<file path="src/rtl/if_stage_pkg.sv">
// Shared constants and types for the instruction-fetch stage and its neighbours.
`ifndef IF_STAGE_DEFS
`define IF_STAGE_DEFS
`define RomEnable  1'b1
`define RomDisable 1'b0
`define Zero       32'h0
`endif

package if_stage_pkg;

  localparam logic        ROM_ENABLE   = `RomEnable;
  localparam logic        ROM_DISABLE  = `RomDisable;
  localparam logic [31:0] ZERO_WORD    = `Zero;
  localparam logic [31:0] RESET_PC_DEF = 32'h0000_0000;
  // sll r0,r0,0
  localparam logic [31:0] NOP_INST_DEF = 32'h0000_0000;
  localparam logic [31:0] WORD_MASK    = 32'hFFFF_FFFC;

  typedef struct packed {
    logic [31:0] pc;
    logic [31:0] inst;
    logic        valid;
  } ifid_t;

endpackage

</file>
<file path="src/rtl/if_stage_if.sv">
// Fetch-stage bus: ROM request/response, hazard/redirect controls, IF/ID outputs.
interface if_stage_if;
  logic        rom_ce;
  logic [31:0] rom_addr;
  logic [31:0] rom_data;
  logic        stall;
  logic        branch_taken;
  logic [31:0] branch_addr;
  logic [31:0] id_pc;
  logic [31:0] id_inst;
  logic        id_valid;

  modport master (
    output rom_ce, rom_addr, id_pc, id_inst, id_valid,
    input  rom_data, stall, branch_taken, branch_addr
  );

  modport slave (
    input  rom_ce, rom_addr, id_pc, id_inst, id_valid,
    output rom_data, stall, branch_taken, branch_addr
  );
endinterface

</file>
<file path="src/rtl/if_stage_pc_reg.sv">
// PC register, ROM enable register and next-PC selection (hold / redirect / +4).
module if_stage_pc_reg
  import if_stage_pkg::*;
#(
  parameter logic [31:0] RESET_PC = RESET_PC_DEF
) (
  input  logic        clk,
  input  logic        rst,
  input  logic        stall,
  input  logic        branch_taken,
  input  logic [31:0] branch_addr,
  output logic [31:0] pc,
  output logic        rom_ce
);

  logic [31:0] pc_q, pc_d;
  logic        rom_ce_q, rom_ce_d;

  // Next PC: frozen until the ROM is enabled, then stall > redirect > sequential.
  always_comb begin
    rom_ce_d = ROM_ENABLE;
    pc_d     = pc_q;
    if (rom_ce_q == ROM_ENABLE && !stall) begin
      if (branch_taken) pc_d = branch_addr & WORD_MASK;
      else              pc_d = pc_q + 32'd4;
    end
  end

  // PC and ROM enable registers; reset is asynchronous, active-low.
  always_ff @(posedge clk or negedge rst) begin
    if (!rst) begin
      pc_q     <= RESET_PC;
      rom_ce_q <= ROM_DISABLE;
    end else begin
      pc_q     <= pc_d;
      rom_ce_q <= rom_ce_d;
    end
  end

  assign pc     = pc_q;
  assign rom_ce = rom_ce_q;

endmodule

</file>
<file path="src/rtl/if_stage.sv">
// Instruction-fetch stage: drives the ROM from the PC and fills the IF/ID register.
module if_stage
  import if_stage_pkg::*;
#(
  parameter logic [31:0] RESET_PC = RESET_PC_DEF,
  parameter logic [31:0] NOP_INST = NOP_INST_DEF
) (
  input logic         clk,
  input logic         rst,
  if_stage_if.master  bus
);

  logic [31:0] pc;
  logic        rom_ce;
  ifid_t       ifid_q, ifid_d;

  if_stage_pc_reg #(
    .RESET_PC (RESET_PC)
  ) u_pc_reg (
    .clk          (clk),
    .rst          (rst),
    .stall        (bus.stall),
    .branch_taken (bus.branch_taken),
    .branch_addr  (bus.branch_addr),
    .pc           (pc),
    .rom_ce       (rom_ce)
  );

  // IF/ID next value: bubble while the ROM is off or on a redirect, hold on stall.
  always_comb begin
    ifid_d = ifid_q;
    if (rom_ce != ROM_ENABLE) begin
      ifid_d = '{pc: ZERO_WORD, inst: NOP_INST, valid: 1'b0};
    end else if (!bus.stall) begin
      if (bus.branch_taken) ifid_d = '{pc: ZERO_WORD, inst: NOP_INST, valid: 1'b0};
      else                  ifid_d = '{pc: pc, inst: bus.rom_data, valid: 1'b1};
    end
  end

  // IF/ID pipeline register.
  always_ff @(posedge clk or negedge rst) begin
    if (!rst) ifid_q <= '{pc: ZERO_WORD, inst: NOP_INST, valid: 1'b0};
    else      ifid_q <= ifid_d;
  end

  assign bus.rom_ce   = rom_ce;
  assign bus.rom_addr = pc;
  assign bus.id_pc    = ifid_q.pc;
  assign bus.id_inst  = ifid_q.inst;
  assign bus.id_valid = ifid_q.valid;

endmodule

</file>
<file path="src/flat_wrapper.sv">
// flat-port wrapper written by rule: the top's interface ports become plain ports
module if_stage_flat import if_stage_pkg::*;
#(
  parameter logic [31:0] RESET_PC = RESET_PC_DEF,
  parameter logic [31:0] NOP_INST = NOP_INST_DEF
)
  (clk, rst, bus_rom_ce, bus_rom_addr, bus_id_pc, bus_id_inst, bus_id_valid, bus_rom_data, bus_stall, bus_branch_taken, bus_branch_addr);
  if_stage_if bus_i ();
  input logic clk;
  input logic rst;
  output wire logic [$bits(bus_i.rom_ce)-1:0] bus_rom_ce;
  output wire logic [$bits(bus_i.rom_addr)-1:0] bus_rom_addr;
  output wire logic [$bits(bus_i.id_pc)-1:0] bus_id_pc;
  output wire logic [$bits(bus_i.id_inst)-1:0] bus_id_inst;
  output wire logic [$bits(bus_i.id_valid)-1:0] bus_id_valid;
  input wire logic [$bits(bus_i.rom_data)-1:0] bus_rom_data;
  input wire logic [$bits(bus_i.stall)-1:0] bus_stall;
  input wire logic [$bits(bus_i.branch_taken)-1:0] bus_branch_taken;
  input wire logic [$bits(bus_i.branch_addr)-1:0] bus_branch_addr;
  assign bus_rom_ce = bus_i.rom_ce;
  assign bus_rom_addr = bus_i.rom_addr;
  assign bus_id_pc = bus_i.id_pc;
  assign bus_id_inst = bus_i.id_inst;
  assign bus_id_valid = bus_i.id_valid;
  assign bus_i.rom_data = bus_rom_data;
  assign bus_i.stall = bus_stall;
  assign bus_i.branch_taken = bus_branch_taken;
  assign bus_i.branch_addr = bus_branch_addr;
  if_stage #(.RESET_PC(RESET_PC), .NOP_INST(NOP_INST)) u_core (.clk(clk), .rst(rst), .bus(bus_i));
endmodule
</file>
<file path="config.mk">
export PLATFORM = ihp-sg13g2
export DESIGN_NAME = if_stage_flat
export DESIGN_NICKNAME = d
export VERILOG_FILES = /design/src/rtl/if_stage_pkg.sv /design/src/rtl/if_stage_if.sv /design/src/rtl/if_stage_pc_reg.sv /design/src/rtl/if_stage.sv /design/src/flat_wrapper.sv
export SDC_FILE = /design/constraint.sdc
export NUM_CORES = 1
export LEC_CHECK = 0
export BUFFER_PORTS_ARGS = -buffer_cell sg13g2_buf_2
export CORE_MARGIN = 18
export CORE_UTILIZATION = 55
export DETAILED_ROUTE_END_ITERATION = 8
export GPL_TIMING_DRIVEN = 0
export PLACE_DENSITY = 0.85
export SYNTH_ARGS = -nofsm -noshare
export SYNTH_HDL_FRONTEND = slang
export SYNTH_HIERARCHICAL = 1
export SYNTH_SLANG_ARGS = --single-unit
</file>
<file path="constraint.sdc">
create_clock -name clk -period 2.9 [get_ports clk]
set_input_delay 0.725 -clock clk [delete_from_list [all_inputs] [get_ports clk]]
set_output_delay 0.725 -clock clk [all_outputs]
set_load 0.02 [all_outputs]
</file>
======== Word-level counts from Yosys, hierarchy flattened ========
Cells that the tools add are included.
storage, ports and cells
  input port bits ......................... 68
  bits in latches ......................... 0
  memories ................................ 0
  register bits ........................... 98
  output and inout port bits .............. 98
  memory bits (writable) .................. 0
  memory bits (read-only) ................. 0
cells by class
  multiply operators ...................... 0
  add/subtract/negate cells ............... 1
  divide/modulo/power cells ............... 0
  reduce and logical (&&, ||, !) cells .... 2
  bitwise gates (word level) .............. 0
  $lt $le $gt $ge ......................... 0
  mux-type cells .......................... 4
  equal/unequal tests ..................... 1
  shifts and indexed selects .............. 0
operator list
  kind                   number
  $mux 65                3
  $add 32x3->32 const B  1
  $mux 32                1
  $ne 2x2->1 const B     1
  $logic_and 1x1->1      1
  $logic_not 1->1        1

======== Logic depth before layout (Yosys ltp) ========
Gate-level depths: netlist (run 1).
  depth in word-level cells ............... 3
  depth in mapped cells ................... 6

======== Hierarchy ========
The synthesis (run 1) kept the hierarchy.
by module, submodules not included
  module           cells an instance  sequential area each (um^2)  times used  area an instance (um^2)
  if_stage         289                3184.3                       1           5334.3
  if_stage_pc_reg  257                1518.7                       1           3671.9

======== Worst setup path before layout (run 1) ========
No wires, ideal clock.
  path type ............................... input-to-reg
  start point ............................. input port bus_branch_taken
  end point ............................... register u_core.u_pc_reg.pc_q[26] (netlist: u_core/u_pc_reg/pc[26])
  arrival ................................. 1.318 ns
  stages .................................. 6
  path slack .............................. 1.444 ns
  path buffers ............................ 1
  library setup time ...................... 0.138 ns
  required time ........................... 2.762 ns
  cells stage by stage .................... buf_2 > inv_1 > nand2_1 > nor3_1 > and4_1 > a221oi_1
on the way
  longest elaborated chain between the ends .. 1
RTL lines
  item                  RTL line               source
  start, declared       flat_wrapper.sv:18     input wire logic [$bits(bus_i.branch_taken)-1:0] bus_branch_taken;
  $mux 32               if_stage_pc_reg.sv:24  if (branch_taken) pc_d = branch_addr & WORD_MASK;
  end signal, assigned  if_stage_pc_reg.sv:35  pc_q <= pc_d;
  end, declared         if_stage_pc_reg.sv:16  logic [31:0] pc_q, pc_d;
Every way passes these cells.
A chain may end at the register's enable or synchronous reset.

======== Worst setup path after layout (run 1) ========
  start point ............................. register u_core.u_pc_reg.pc_q[2] (netlist: u_core/u_pc_reg/pc[2])
  end point ............................... register u_core.u_pc_reg.pc_q[19] (netlist: u_core/u_pc_reg/pc[19])
on the way
  longest elaborated chain between the ends .. 2
RTL lines
  item           RTL line               source
  $add 32x3->32  if_stage_pc_reg.sv:25  else pc_d = pc_q + 32'd4;
  $mux 32        if_stage_pc_reg.sv:24
Every way passes these cells.

==> impl_metrics.ini, run 1 <==
[worst_setup_path]
critical_path.reg2reg.startpoint = u_core/u_pc_reg/pc[2]$_DFFE_PN0P_
cp_slowest_stage_delay_ns = 0.29
reg2reg_depth = 7
worstPathMaxFanout = 8
endpoint_kind = flip-flop
r2r-end = u_core/u_pc_reg/pc[19]$_DFFE_PN0P_
timing.critical_path.from_type = flip-flop
slowest_stage = nand3_1
cp_data_required_time_ns = 3.11
rrSetupSlack_ns = 1.19
critical_path_class = flip-flop to flip-flop
crit_path_cell_trace = buf_1, nand3_1, nor3_2, buf_1, nand4_1, o21ai_1, a22oi_1
critPathMostFrequentCell = buf_1
cp_data_arrival_time_ns = 1.91
family_of_cells_with_the_greatest_summed_delay_on_the_critical_path = simple AND/OR/NAND/NOR gates
critical_path.n_buffers_inverters = 2

[grt]
global_route_wire_length_before_repair_um = 36700
globalRouteOverflowTotal = 0
grt_start_max_net_pins = 17
grtUsageTotal = 0.122
grt_pass1_vias = 5149
antenna_found_initial = 0

[synthesis]
yosysWarnings = 5
syn_area_sq_mm = 0.00901
synthCells = 546
syn_area_per_cell_sq_um = 16.5
count_of_unique_library_cells_instantiated_by_yosys = 33
synth_sequential_area_ratio = 0.522
postSynthRegisterBits = 96

[die]
fp.coreArea_sq_mm = 0.0159
pin_count = 166
die_w_um = 164
floorplan.tapcells = 0
core.rowCount = 33
die_height_um = 164
floorplan.die_area_sq_mm = 0.0269
floorplan.initialDensity = 0.566

[detailed_routing]
route.detailed.drc = 0
detail_route.first_pass.iterations = 4
iteration_0_drc_count_of_the_detailed_router = 387
vias_per_cell = 6.60
route.vias.total = 5206
finalWirelength_um = 24300
drt-wirelength-per-cell_um = 30.8
drtAntennaViolNets = 0

[worst_hold_path]
min_to = u_core/bus.id_inst[15]$_DFFE_PN0P_
timing.hold.worst_path_depth = 2
hp-class = flip-flop to flip-flop
hp-start = u_core/bus.id_inst[15]$_DFFE_PN0P_

[outcome]
failed_checks = fanout limit
status = finished with violations

[sta]
headroom_to_the_max_slew_limit = 0.860
drv_fanout = 1
setup_total_negative_slack_ns = 0
final_hold_viol_count = 0
least_setup_slack_across_all_paths_after_layout_ns = 1.19
max_freq_mhz = 586
rsz0062_at_grt = false
post-route-min-period_ns = 1.71
setup_viol = 0
worst_slew_pin_slew_ns = 0.352
fin_skew_ns = 0.00268
finalCritPeriodShare = 0.589
maxSlewViolCount = 0

[placed_design]
gpl.final_weighted_congestion = 0.532
dp_hpwl_um = 19400
pre_cts_slack_ns = 0.918
placedCellCount = 772
numPortBuffers = 161

[final_layout]
register_area_sq_mm = 0.00470
fillCellCount = 801
antenna_cells_inserted = 0
multi_input_area_sq_mm = 0.00372
layout.cells.non_filler = 789
nets = 859
drive_gt1_frac = 0.269
area_delta_synth_final_pct = 25.8

[clock_network]
cts_resized = 0
tritoncts = done
clk_pin_slew_worst_paths_ns = 0.04
clock_sink_count = 96
clockBufferDepth = 2
cts.hold.buffers_added = 0
cts_post_setup_buffers_inserted = 0
clk_root_buffer_cell = buf_4
htree_num_levels = 4
insertion_delay_ns = 0.34
cts-buffers-inserted = 17

[power]
swShare = 0.213
total_net_switching_power_mw = 0.678
pwr_density_cell_mw_per_mm2 = 281
cell_leakage_power_nw = 354
combPwrFrac = 0.142
power.share.clock = 0.234
seq_power_share = 0.624
cellInternalPower_mw = 2.51
peak_vdd_ir_v = 0.00396

[run]
max_cap_violations = 0
-- cell usage in the layout (no fill, tap or decap) --
cell / n
a21o_1: 4
a21oi_1: 24
a221oi_1: 5
a22oi_1: 11
and2_1: 4
and3_1: 5
and4_1: 5
buf_1: 83
buf_2: 179
buf_4: 2
buf_8: 24
dfrbpq_1: 96
inv_1: 12
mux2_1: 2
nand2_1: 17
nand2b_1: 76
nand2b_2: 1
nand3_1: 85
nand3b_1: 6
nand4_1: 12
nor2_1: 12
nor2_2: 1
nor2b_1: 2
nor3_1: 10
nor3_2: 1
nor4_1: 2
nor4_2: 3
o21ai_1: 97
or2_1: 3
or3_1: 1
or3_2: 1
tiehi: 1
tielo: 2
-- worst register-to-register path, stage delays in order, from the launching register on --
cell	delay, ns
dfrbpq_1	0.19
buf_1	0.18
nand3_1	0.29
nor3_2	0.22
buf_1	0.23
nand4_1	0.25
o21ai_1	0.14
a22oi_1	0.08
-- cell families (layout without fill, tap and decap cells) --
family,after synthesis,count (layout),share of synthesized area
DFF,96,96,0.522
other,2,3,0.00161
muxes,2,2,0.00403
and+or+nand+nor,247,247,0.260
buffers and inverters,58,300,0.0633
AOI/OAI and AO/OA,141,141,0.149
-- Yosys cell counts, drive strengths merged --
cell,instances,area (sq um)
nand3,85,771
nand4,12,131
a22oi,11,119
a221oi,5,72.6
o21ai,97,880
or3,2,27.2
dfrbpq,96,4700
or2,3,27.2
buf,46,504
tiehi,1,7.26
nand3b,6,76.2
mux2,2,36.3
nand2b,77,704
nand2,17,123
nor4,5,87.1
a21oi,24,218
nor2b,2,18.1
a21o,4,50.8
tielo,1,7.26
nor3,11,107
inv,12,65.3
and2,4,36.3
nor2,13,98.0
and4,5,72.6
and3,5,63.5
-- flip-flops by register name, summed over array words and instances, names as in the netlist --
signal,flops
u_core/bus.id_inst,32
u_core/u_pc_reg/pc,30
u_core/bus.id_pc,32
u_core/u_pc_reg/rom_ce,1
u_core/bus.id_valid,1
-- routing by layer --
layer,routed length [um],GRT usage,share of wire,vias up
Metal4,1380,0.00547,0.057,7
Metal5,42,0,0.0017,-
Metal3,10500,0.181,0.43,246
Metal1,-,-,-,2503
Metal2,12400,0.317,0.51,2450
-- cell type report --
cell class,count,area share
buffer,46,0.0445
clock buffer,17,0.0346
inverter,12,0.00576
multi-input combinational,390,0.328
sequential,96,0.415
tie,3,0.00192
timing repair buffer,225,0.170
-- metrics by stage --
step,area (sq um),total power [mW],util,hold WS [ns]
after floorplan,9010,2.22,-,0.335
after global placement,10500,2.41,0.658,0.285
after detailed placement,10900,2.45,0.687,0.287
after CTS,11300,3.19,0.711,0.298
after global routing,11300,3.29,0.711,0.313
final,11300,3.18,0.711,0.297
-- how the worst max path moves through the flow --
stage | start | to | slack [ns] | cells past startpoint
after floorplan | bus_branch_taken | u_core/u_pc_reg/pc[26]$_DFFE_PN0P_ | 1.44 | 6
after global placement | rst | u_core/bus.id_inst[7]$_DFFE_PN0P_ | 0.73 | 1
after detailed placement | bus_branch_taken | u_core/u_pc_reg/pc[23]$_DFFE_PN0P_ | 0.92 | 9
after CTS | u_core/u_pc_reg/pc[2]$_DFFE_PN0P_ | u_core/u_pc_reg/pc[30]$_DFFE_PN0P_ | 1.23 | 7
after global routing | u_core/u_pc_reg/pc[2]$_DFFE_PN0P_ | u_core/u_pc_reg/pc[30]$_DFFE_PN0P_ | 1.02 | 7
final | u_core/u_pc_reg/pc[2]$_DFFE_PN0P_ | u_core/u_pc_reg/pc[19]$_DFFE_PN0P_ | 1.19 | 7
-- power groups by stage --
stage | Sequential, mW | Combinational (mW) | Clock [mW]
finish | 1.99 | 0.453 | 0.746
floorplan | 2.05 | 0.175 | 0
CTS | 1.98 | 0.451 | 0.756
global placement | 2.01 | 0.406 | 0
global route | 2.00 | 0.490 | 0.802
detailed placement | 2.00 | 0.449 | 0
Note: power is estimated with default switching activity, not from simulation.
==> run 2, diff against run 1 <==
--- a/config.mk
+++ b/config.mk
@@ -7,10 +7,10 @@
 export LEC_CHECK = 0
 export BUFFER_PORTS_ARGS = -buffer_cell sg13g2_buf_2
 export CORE_MARGIN = 18
-export CORE_UTILIZATION = 55
+export CORE_UTILIZATION = 48
 export DETAILED_ROUTE_END_ITERATION = 8
 export GPL_TIMING_DRIVEN = 0
-export PLACE_DENSITY = 0.85
+export PLACE_DENSITY = 0.79
 export SYNTH_ARGS = -nofsm -noshare
 export SYNTH_HDL_FRONTEND = slang
 export SYNTH_HIERARCHICAL = 1
==> constraint.sdc (replaced) <==
create_clock -name clk -period 1.5 [get_ports clk]
set_input_delay 0.375 -clock clk [delete_from_list [all_inputs] [get_ports clk]]
set_output_delay 0.375 -clock clk [all_outputs]
set_load 0.02 [all_outputs]
==> run 2 against run 1 <==
Compared with the run above: die area up 11%; highest routed layer unchanged; hold slack got worse by 0.088 ns; clock skew rose by 0.0027 ns; design area grew 1.5%; wire length grew 0.23%; clock-buffer cell count is the same; the flow still finishes with violations (fanout limit); fmax is 21% higher; combinational power grew 96%; critical endpoint is now u_core/u_pc_reg/pc[25]$_DFFE_PN0P_.
==> impl_metrics.ini, run 2 (same netlist as run 1, synthesis figures left out) <==
[outcome]
status = finished with violations
failed_checks = fanout limit

[clock_network]
clk_root_buffer_cell = buf_4
clk_pin_slew_worst_paths_ns = 0.04
clockBufferDepth = 2
cts-buffers-inserted = 17
tritoncts = done
insertion_delay_ns = 0.34
cts.hold.buffers_added = 0
clock_sink_count = 96
htree_num_levels = 4

[die]
core.rowCount = 36
floorplan.die_area_sq_mm = 0.0299
floorplan.tapcells = 0
floorplan.initialDensity = 0.486
die_w_um = 173
pin_count = 166
fp.coreArea_sq_mm = 0.0186
die_height_um = 173

[sta]
finalCritPeriodShare = 0.942
headroom_to_the_max_slew_limit = 0.854
final_hold_viol_count = 0
hold_slack_ns = 0.209
maxSlewViolCount = 0
setup_viol = 0
worst_slew_pin_slew_ns = 0.365
max_freq_mhz = 707
setup_total_negative_slack_ns = 0
fin_skew_ns = 0.00538
rsz0062_at_grt = false
post-route-min-period_ns = 1.41
drv_fanout = 1

[final_layout]
drive_gt1_frac = 0.275
final_common_cell = buf_2
area_delta_synth_final_pct = 27.7
fillCellCount = 998
nets = 875
register_area_sq_mm = 0.00470
layout_common_cells = buf_2 (183), o21ai_1 (97), dfrbpq_1 (95), buf_1 (92), nand3_1 (85)
multi_input_area_sq_mm = 0.00372
layout.cells.non_filler = 805
antenna_cells_inserted = 0
fin_util = 0.620

[worst_setup_path]
critical_path.n_buffers_inverters = 3
worstPathMaxFanout = 8
cp_data_required_time_ns = 1.70
endpoint_kind = flip-flop
cp_slowest_stage_delay_ns = 0.27
slowest_stage = dfrbpq_1
timing.critical_path.from_type = flip-flop
cp_data_arrival_time_ns = 1.61
critical_path_class = flip-flop to flip-flop
family_of_cells_with_the_greatest_summed_delay_on_the_critical_path = simple AND/OR/NAND/NOR gates
crit_path_cell_trace = nand3_1, buf_4, buf_1, or3_2, nor2_2, buf_1, nand3_1, a221oi_1

[detailed_routing]
route.detailed.drc = 0
finalWirelength_um = 24400
iteration_0_drc_count_of_the_detailed_router = 291
detail_route.first_pass.iterations = 7
metal2_routed_length_um = 12100
drt-wirelength-per-cell_um = 30.3
vias_per_cell = 6.53
drtAntennaViolNets = 0
routed-wl-metal3_um = 10600
wl_metal4_um = 1620
top_layer_used = Metal5
route.vias.total = 5255

[power]
power.share.clock = 0.233
seq_power_share = 0.623
fin_total_pwr_mw = 6.17
peak_vdd_ir_v = 0.00500
cell_leakage_power_nw = 508
pwr_density_cell_mw_per_mm2 = 537
combPwrFrac = 0.144
total_net_switching_power_mw = 1.31
swShare = 0.212
cellInternalPower_mw = 4.86

[worst_hold_path]
hp-class = input pin to flip-flop

[grt]
grt_pass1_vias = 5228
grtUsageTotal = 0.108
globalRouteOverflowTotal = 0
grt_start_max_net_pins = 17
antenna_found_initial = 0
global_route_wire_length_before_repair_um = 37200

[placed_design]
numPortBuffers = 161
gpl.final_weighted_congestion = 0.570
dp_hpwl_um = 19100
placedCellCount = 771

[run]
max_cap_violations = 0
run 2: what timing repair did:
action	4_1_cts	5_1_grt
pin swaps	3	5
resized for setup	3	7
setup endpoints to repair	10	15
setup buffers	6	11
run 2: tightest hold or removal path, stage by stage:
cell,delay [ns]
buf_2,0.06
nand2b_1,0.04
o21ai_1,0.05
run 2: final timing paths:
path	slack, ns	depth (start not counted)	start	to
worst min register to register	0.30	2	u_core/bus.id_pc[30]$_DFFE_PN0P_	u_core/bus.id_pc[30]$_DFFE_PN0P_
worst min-delay path	0.21	3	bus_rom_data[2]	u_core/bus.id_inst[2]$_DFFE_PN0P_
min in group asynchronous	0.55	3	rst	u_core/u_pc_reg/pc[31]$_DFFE_PN0P_
worst max-delay path	0.09	8	u_core/u_pc_reg/pc[5]$_DFFE_PN0P_	u_core/u_pc_reg/pc[25]$_DFFE_PN0P_
worst max register to register	0.09	8	u_core/u_pc_reg/pc[5]$_DFFE_PN0P_	u_core/u_pc_reg/pc[25]$_DFFE_PN0P_
max in group asynchronous	0.32	5	rst	u_core/bus.id_valid$_DFFE_PN0P_
run 2: power groups by stage:
stage	combinational, mW	sequential [mW]	clock [mW]
after detailed placement	0.859	3.88	0
after CTS	0.874	3.84	1.45
final	0.888	3.84	1.44
after global placement	0.786	3.89	0
after floorplan	0.339	3.96	0
after global routing	0.964	3.87	1.55
run 2: routing by layer:
layer	up-vias	track usage
Metal1	2531	-
Metal2	2442	0.270
Metal3	278	0.166
Metal4	4	0.00734
Metal5	-	0
run 2: final cells by class:
class | count | area share
repair buffers | 241 | 0.182
plain buffers | 46 | 0.0439
flip-flops and latches | 96 | 0.409
tie cells | 3 | 0.00189
clock buffers | 17 | 0.0341
multi-input cells | 390 | 0.324
inverters | 12 | 0.00568
run 2: per-stage QoR:
step,area [sq um],setup slack [ns]
finish,11500,0.0865
detailed placement,10900,-0.143
floorplan,9010,0.185
global placement,10500,-0.316
CTS,11400,0.0392
global route,11500,0.0000860
==> run 3, diff against run 2 <==
--- a/config.mk
+++ b/config.mk
@@ -5,12 +5,13 @@
 export SDC_FILE = /design/constraint.sdc
 export NUM_CORES = 1
 export LEC_CHECK = 0
-export BUFFER_PORTS_ARGS = -buffer_cell sg13g2_buf_2
 export CORE_MARGIN = 18
-export CORE_UTILIZATION = 48
+export CORE_UTILIZATION = 55
 export DETAILED_ROUTE_END_ITERATION = 8
+export DONT_BUFFER_PORTS = 1
 export GPL_TIMING_DRIVEN = 0
-export PLACE_DENSITY = 0.79
+export PLACE_DENSITY = 0.73
+export REMOVE_ABC_BUFFERS = 1
 export SYNTH_ARGS = -nofsm -noshare
 export SYNTH_HDL_FRONTEND = slang
 export SYNTH_HIERARCHICAL = 1
==> constraint.sdc (replaced) <==
create_clock -name clk -period 1.6 [get_ports clk]
set_input_delay 0.4 -clock clk [delete_from_list [all_inputs] [get_ports clk]]
set_output_delay 0.4 -clock clk [all_outputs]
set_load 0.02 [all_outputs]
==> run 3 against run 2 <==
Compared with the run above: the flow still finishes with violations (fanout limit); clock power is 8% lower; non-clock buffer count is 244 lower; via count is 21% lower; flip-flop and latch count stayed put; critical endpoint is now u_core/u_pc_reg/pc[24]$_DFFE_PN0P_.
==> impl_metrics.ini, run 3 (same netlist as run 1, synthesis figures left out) <==
[worst_setup_path]
crit_path_cell_trace = buf_8, buf_4, nor2b_1, buf_2, buf_4, buf_2, buf_2, and3_1, a21oi_1, nand3b_1
slowest_stage = dfrbpq_2
critical_path_class = flip-flop to flip-flop
cp_data_required_time_ns = 1.81
worstPathMaxFanout = 8
reg2reg_depth = 10
rrSetupSlack_ns = 0.10
r2r-end = u_core/u_pc_reg/pc[24]$_DFFE_PN0P_
cp_data_arrival_time_ns = 1.71
critical_path.reg2reg.startpoint = u_core/u_pc_reg/rom_ce$_DFF_PN0_
cp_slowest_stage_delay_ns = 0.25
timing.critical_path.from_type = flip-flop
critPathMostFrequentCell = buf_2
endpoint_kind = flip-flop

[power]
pwr_density_cell_mw_per_mm2 = 585
cell_leakage_power_nw = 461
peak_vdd_ir_v = 0.00655
fin_total_pwr_mw = 5.43

[grt]
grt_start_max_net_pins = 133
grt_pass1_vias = 4093
antenna_found_initial = 0
grtUsageTotal = 0.0973
global_route_wire_length_before_repair_um = 29600
globalRouteOverflowTotal = 0

[sta]
final_hold_viol_count = 0
least_setup_slack_across_all_paths_after_layout_ns = 0.103
setup_viol = 0
worst_slew_pin_slew_ns = 0.278
hold_slack_ns = 0.164
maxSlewViolCount = 0
drv_fanout = 1
finalCritPeriodShare = 0.935
headroom_to_the_max_slew_limit = 0.889
fin_skew_ns = 0.00417
max_freq_mhz = 668
post-route-min-period_ns = 1.50
setup_total_negative_slack_ns = 0

[final_layout]
final_common_cell = o21ai_1
layout_common_cells = o21ai_1 (97), dfrbpq_1 (92), nand3_1 (85), nand2b_1 (76), buf_1 (31)
area_delta_synth_final_pct = 3.10
nets = 631
drive_gt1_frac = 0.0731
antenna_cells_inserted = 0

[clock_network]
clockBufferDepth = 2
clock_sink_count = 96
clk_pin_slew_worst_paths_ns = 0.04
tritoncts = done
cts.hold.buffers_added = 0
htree_num_levels = 4
clk_root_buffer_cell = buf_4
cts-buffers-inserted = 17
insertion_delay_ns = 0.34

[detailed_routing]
drt-wirelength-per-cell_um = 34.7
iteration_0_drc_count_of_the_detailed_router = 289
route.vias.total = 4157
drtAntennaViolNets = 0
finalWirelength_um = 19500
route.detailed.drc = 0
vias_per_cell = 7.41
detail_route.first_pass.iterations = 4

[placed_design]
dp_hpwl_um = 14000
numPortBuffers = 0
gpl.final_weighted_congestion = 0.526
pre_cts_slack_ns = -0.532

[die]
floorplan.tapcells = 0
floorplan.die_area_sq_mm = 0.0269
die_height_um = 164
die_w_um = 164
pin_count = 166
core.rowCount = 33
fp.coreArea_sq_mm = 0.0159
floorplan.initialDensity = 0.566

[outcome]
status = finished with violations
failed_checks = fanout limit

[run]
max_cap_violations = 0

[worst_hold_path]
hp-class = input pin to async pin
run 3: cell types whose count changed in the layout (fill, tap and decap cells not counted):
cell / before / now
nor2b_2: 1 / 0
nor2_1: 12 / 11
buf_1: 92 / 31
buf_2: 183 / 8
dfrbpq_2: 1 / 4
dfrbpq_1: 95 / 92
nor2_2: 1 / 2
buf_8: 26 / 18
nor2b_1: 1 / 2
run 3: area by class of cell:
class / count / area, sq um
fill: 849 / 6640
sequential: 96 / 4710
multi-input combinational: 390 / 3720
clock buffer: 17 / 392
timing repair buffer: 43 / 374
inverter: 12 / 65.3
tie: 3 / 21.8
run 3: worst max-delay path by stage:
stage,from,endpoint,slack (ns)
2_1_floorplan,u_core/u_pc_reg/rom_ce$_DFF_PN0_,u_core/bus.id_inst[0]$_DFFE_PN0P_,-0.85
3_3_place_gp,u_core/u_pc_reg/rom_ce$_DFF_PN0_,u_core/bus.id_pc[24]$_DFFE_PN0P_,-2.13
3_5_place_dp,u_core/u_pc_reg/rom_ce$_DFF_PN0_,u_core/u_pc_reg/pc[24]$_DFFE_PN0P_,-0.53
4_1_cts,u_core/u_pc_reg/pc[8]$_DFFE_PN0P_,u_core/u_pc_reg/pc[30]$_DFFE_PN0P_,0.01
5_1_grt,u_core/u_pc_reg/pc[9]$_DFFE_PN0P_,u_core/u_pc_reg/pc[19]$_DFFE_PN0P_,-0.003
6_report,u_core/u_pc_reg/rom_ce$_DFF_PN0_,u_core/u_pc_reg/pc[24]$_DFFE_PN0P_,0.10
run 3: power by group:
part	switching, mW	internal (mW)
combinational	0.196	0.155
clock	0.580	0.754
sequential	0.277	3.47
total	1.05	4.37
run 3: stage by stage:
step	std cells	area (sq um)	util
finish	561	9290	0.583
global route	561	9290	0.583
CTS	558	9220	0.579
detailed placement	539	8790	0.552
global placement	501	8510	0.534
floorplan	501	8510	-
run 3: repair_timing:
| action | in CTS | in global routing |
|---|---|---|
| setup buffers | 3 | 3 |
| endpoints found under the setup margin | 59 | 16 |
| pin swaps | 3 | 4 |
| resized for setup | 11 | 7 |
run 3: metal layers:
layer / routed length [um] / share of wire / vias to the layer above / global-route usage
Metal5: 3 / 0.00015 / - / 0
Metal4: 409 / 0.021 / 2 / 0
Metal3: 9170 / 0.47 / 80 / 0.157
Metal2: 9880 / 0.51 / 2035 / 0.242
Metal1: - / - / 2040 / -
run 3: worst max-delay path: cells and delay by family (launching register included):
family	cells	cell delay [ns]
flip-flops	1	0.25
AND/OR/NAND/NOR	3	0.33
buffers and inverters	6	0.77
AO/OA/AOI/OAI	1	0.04
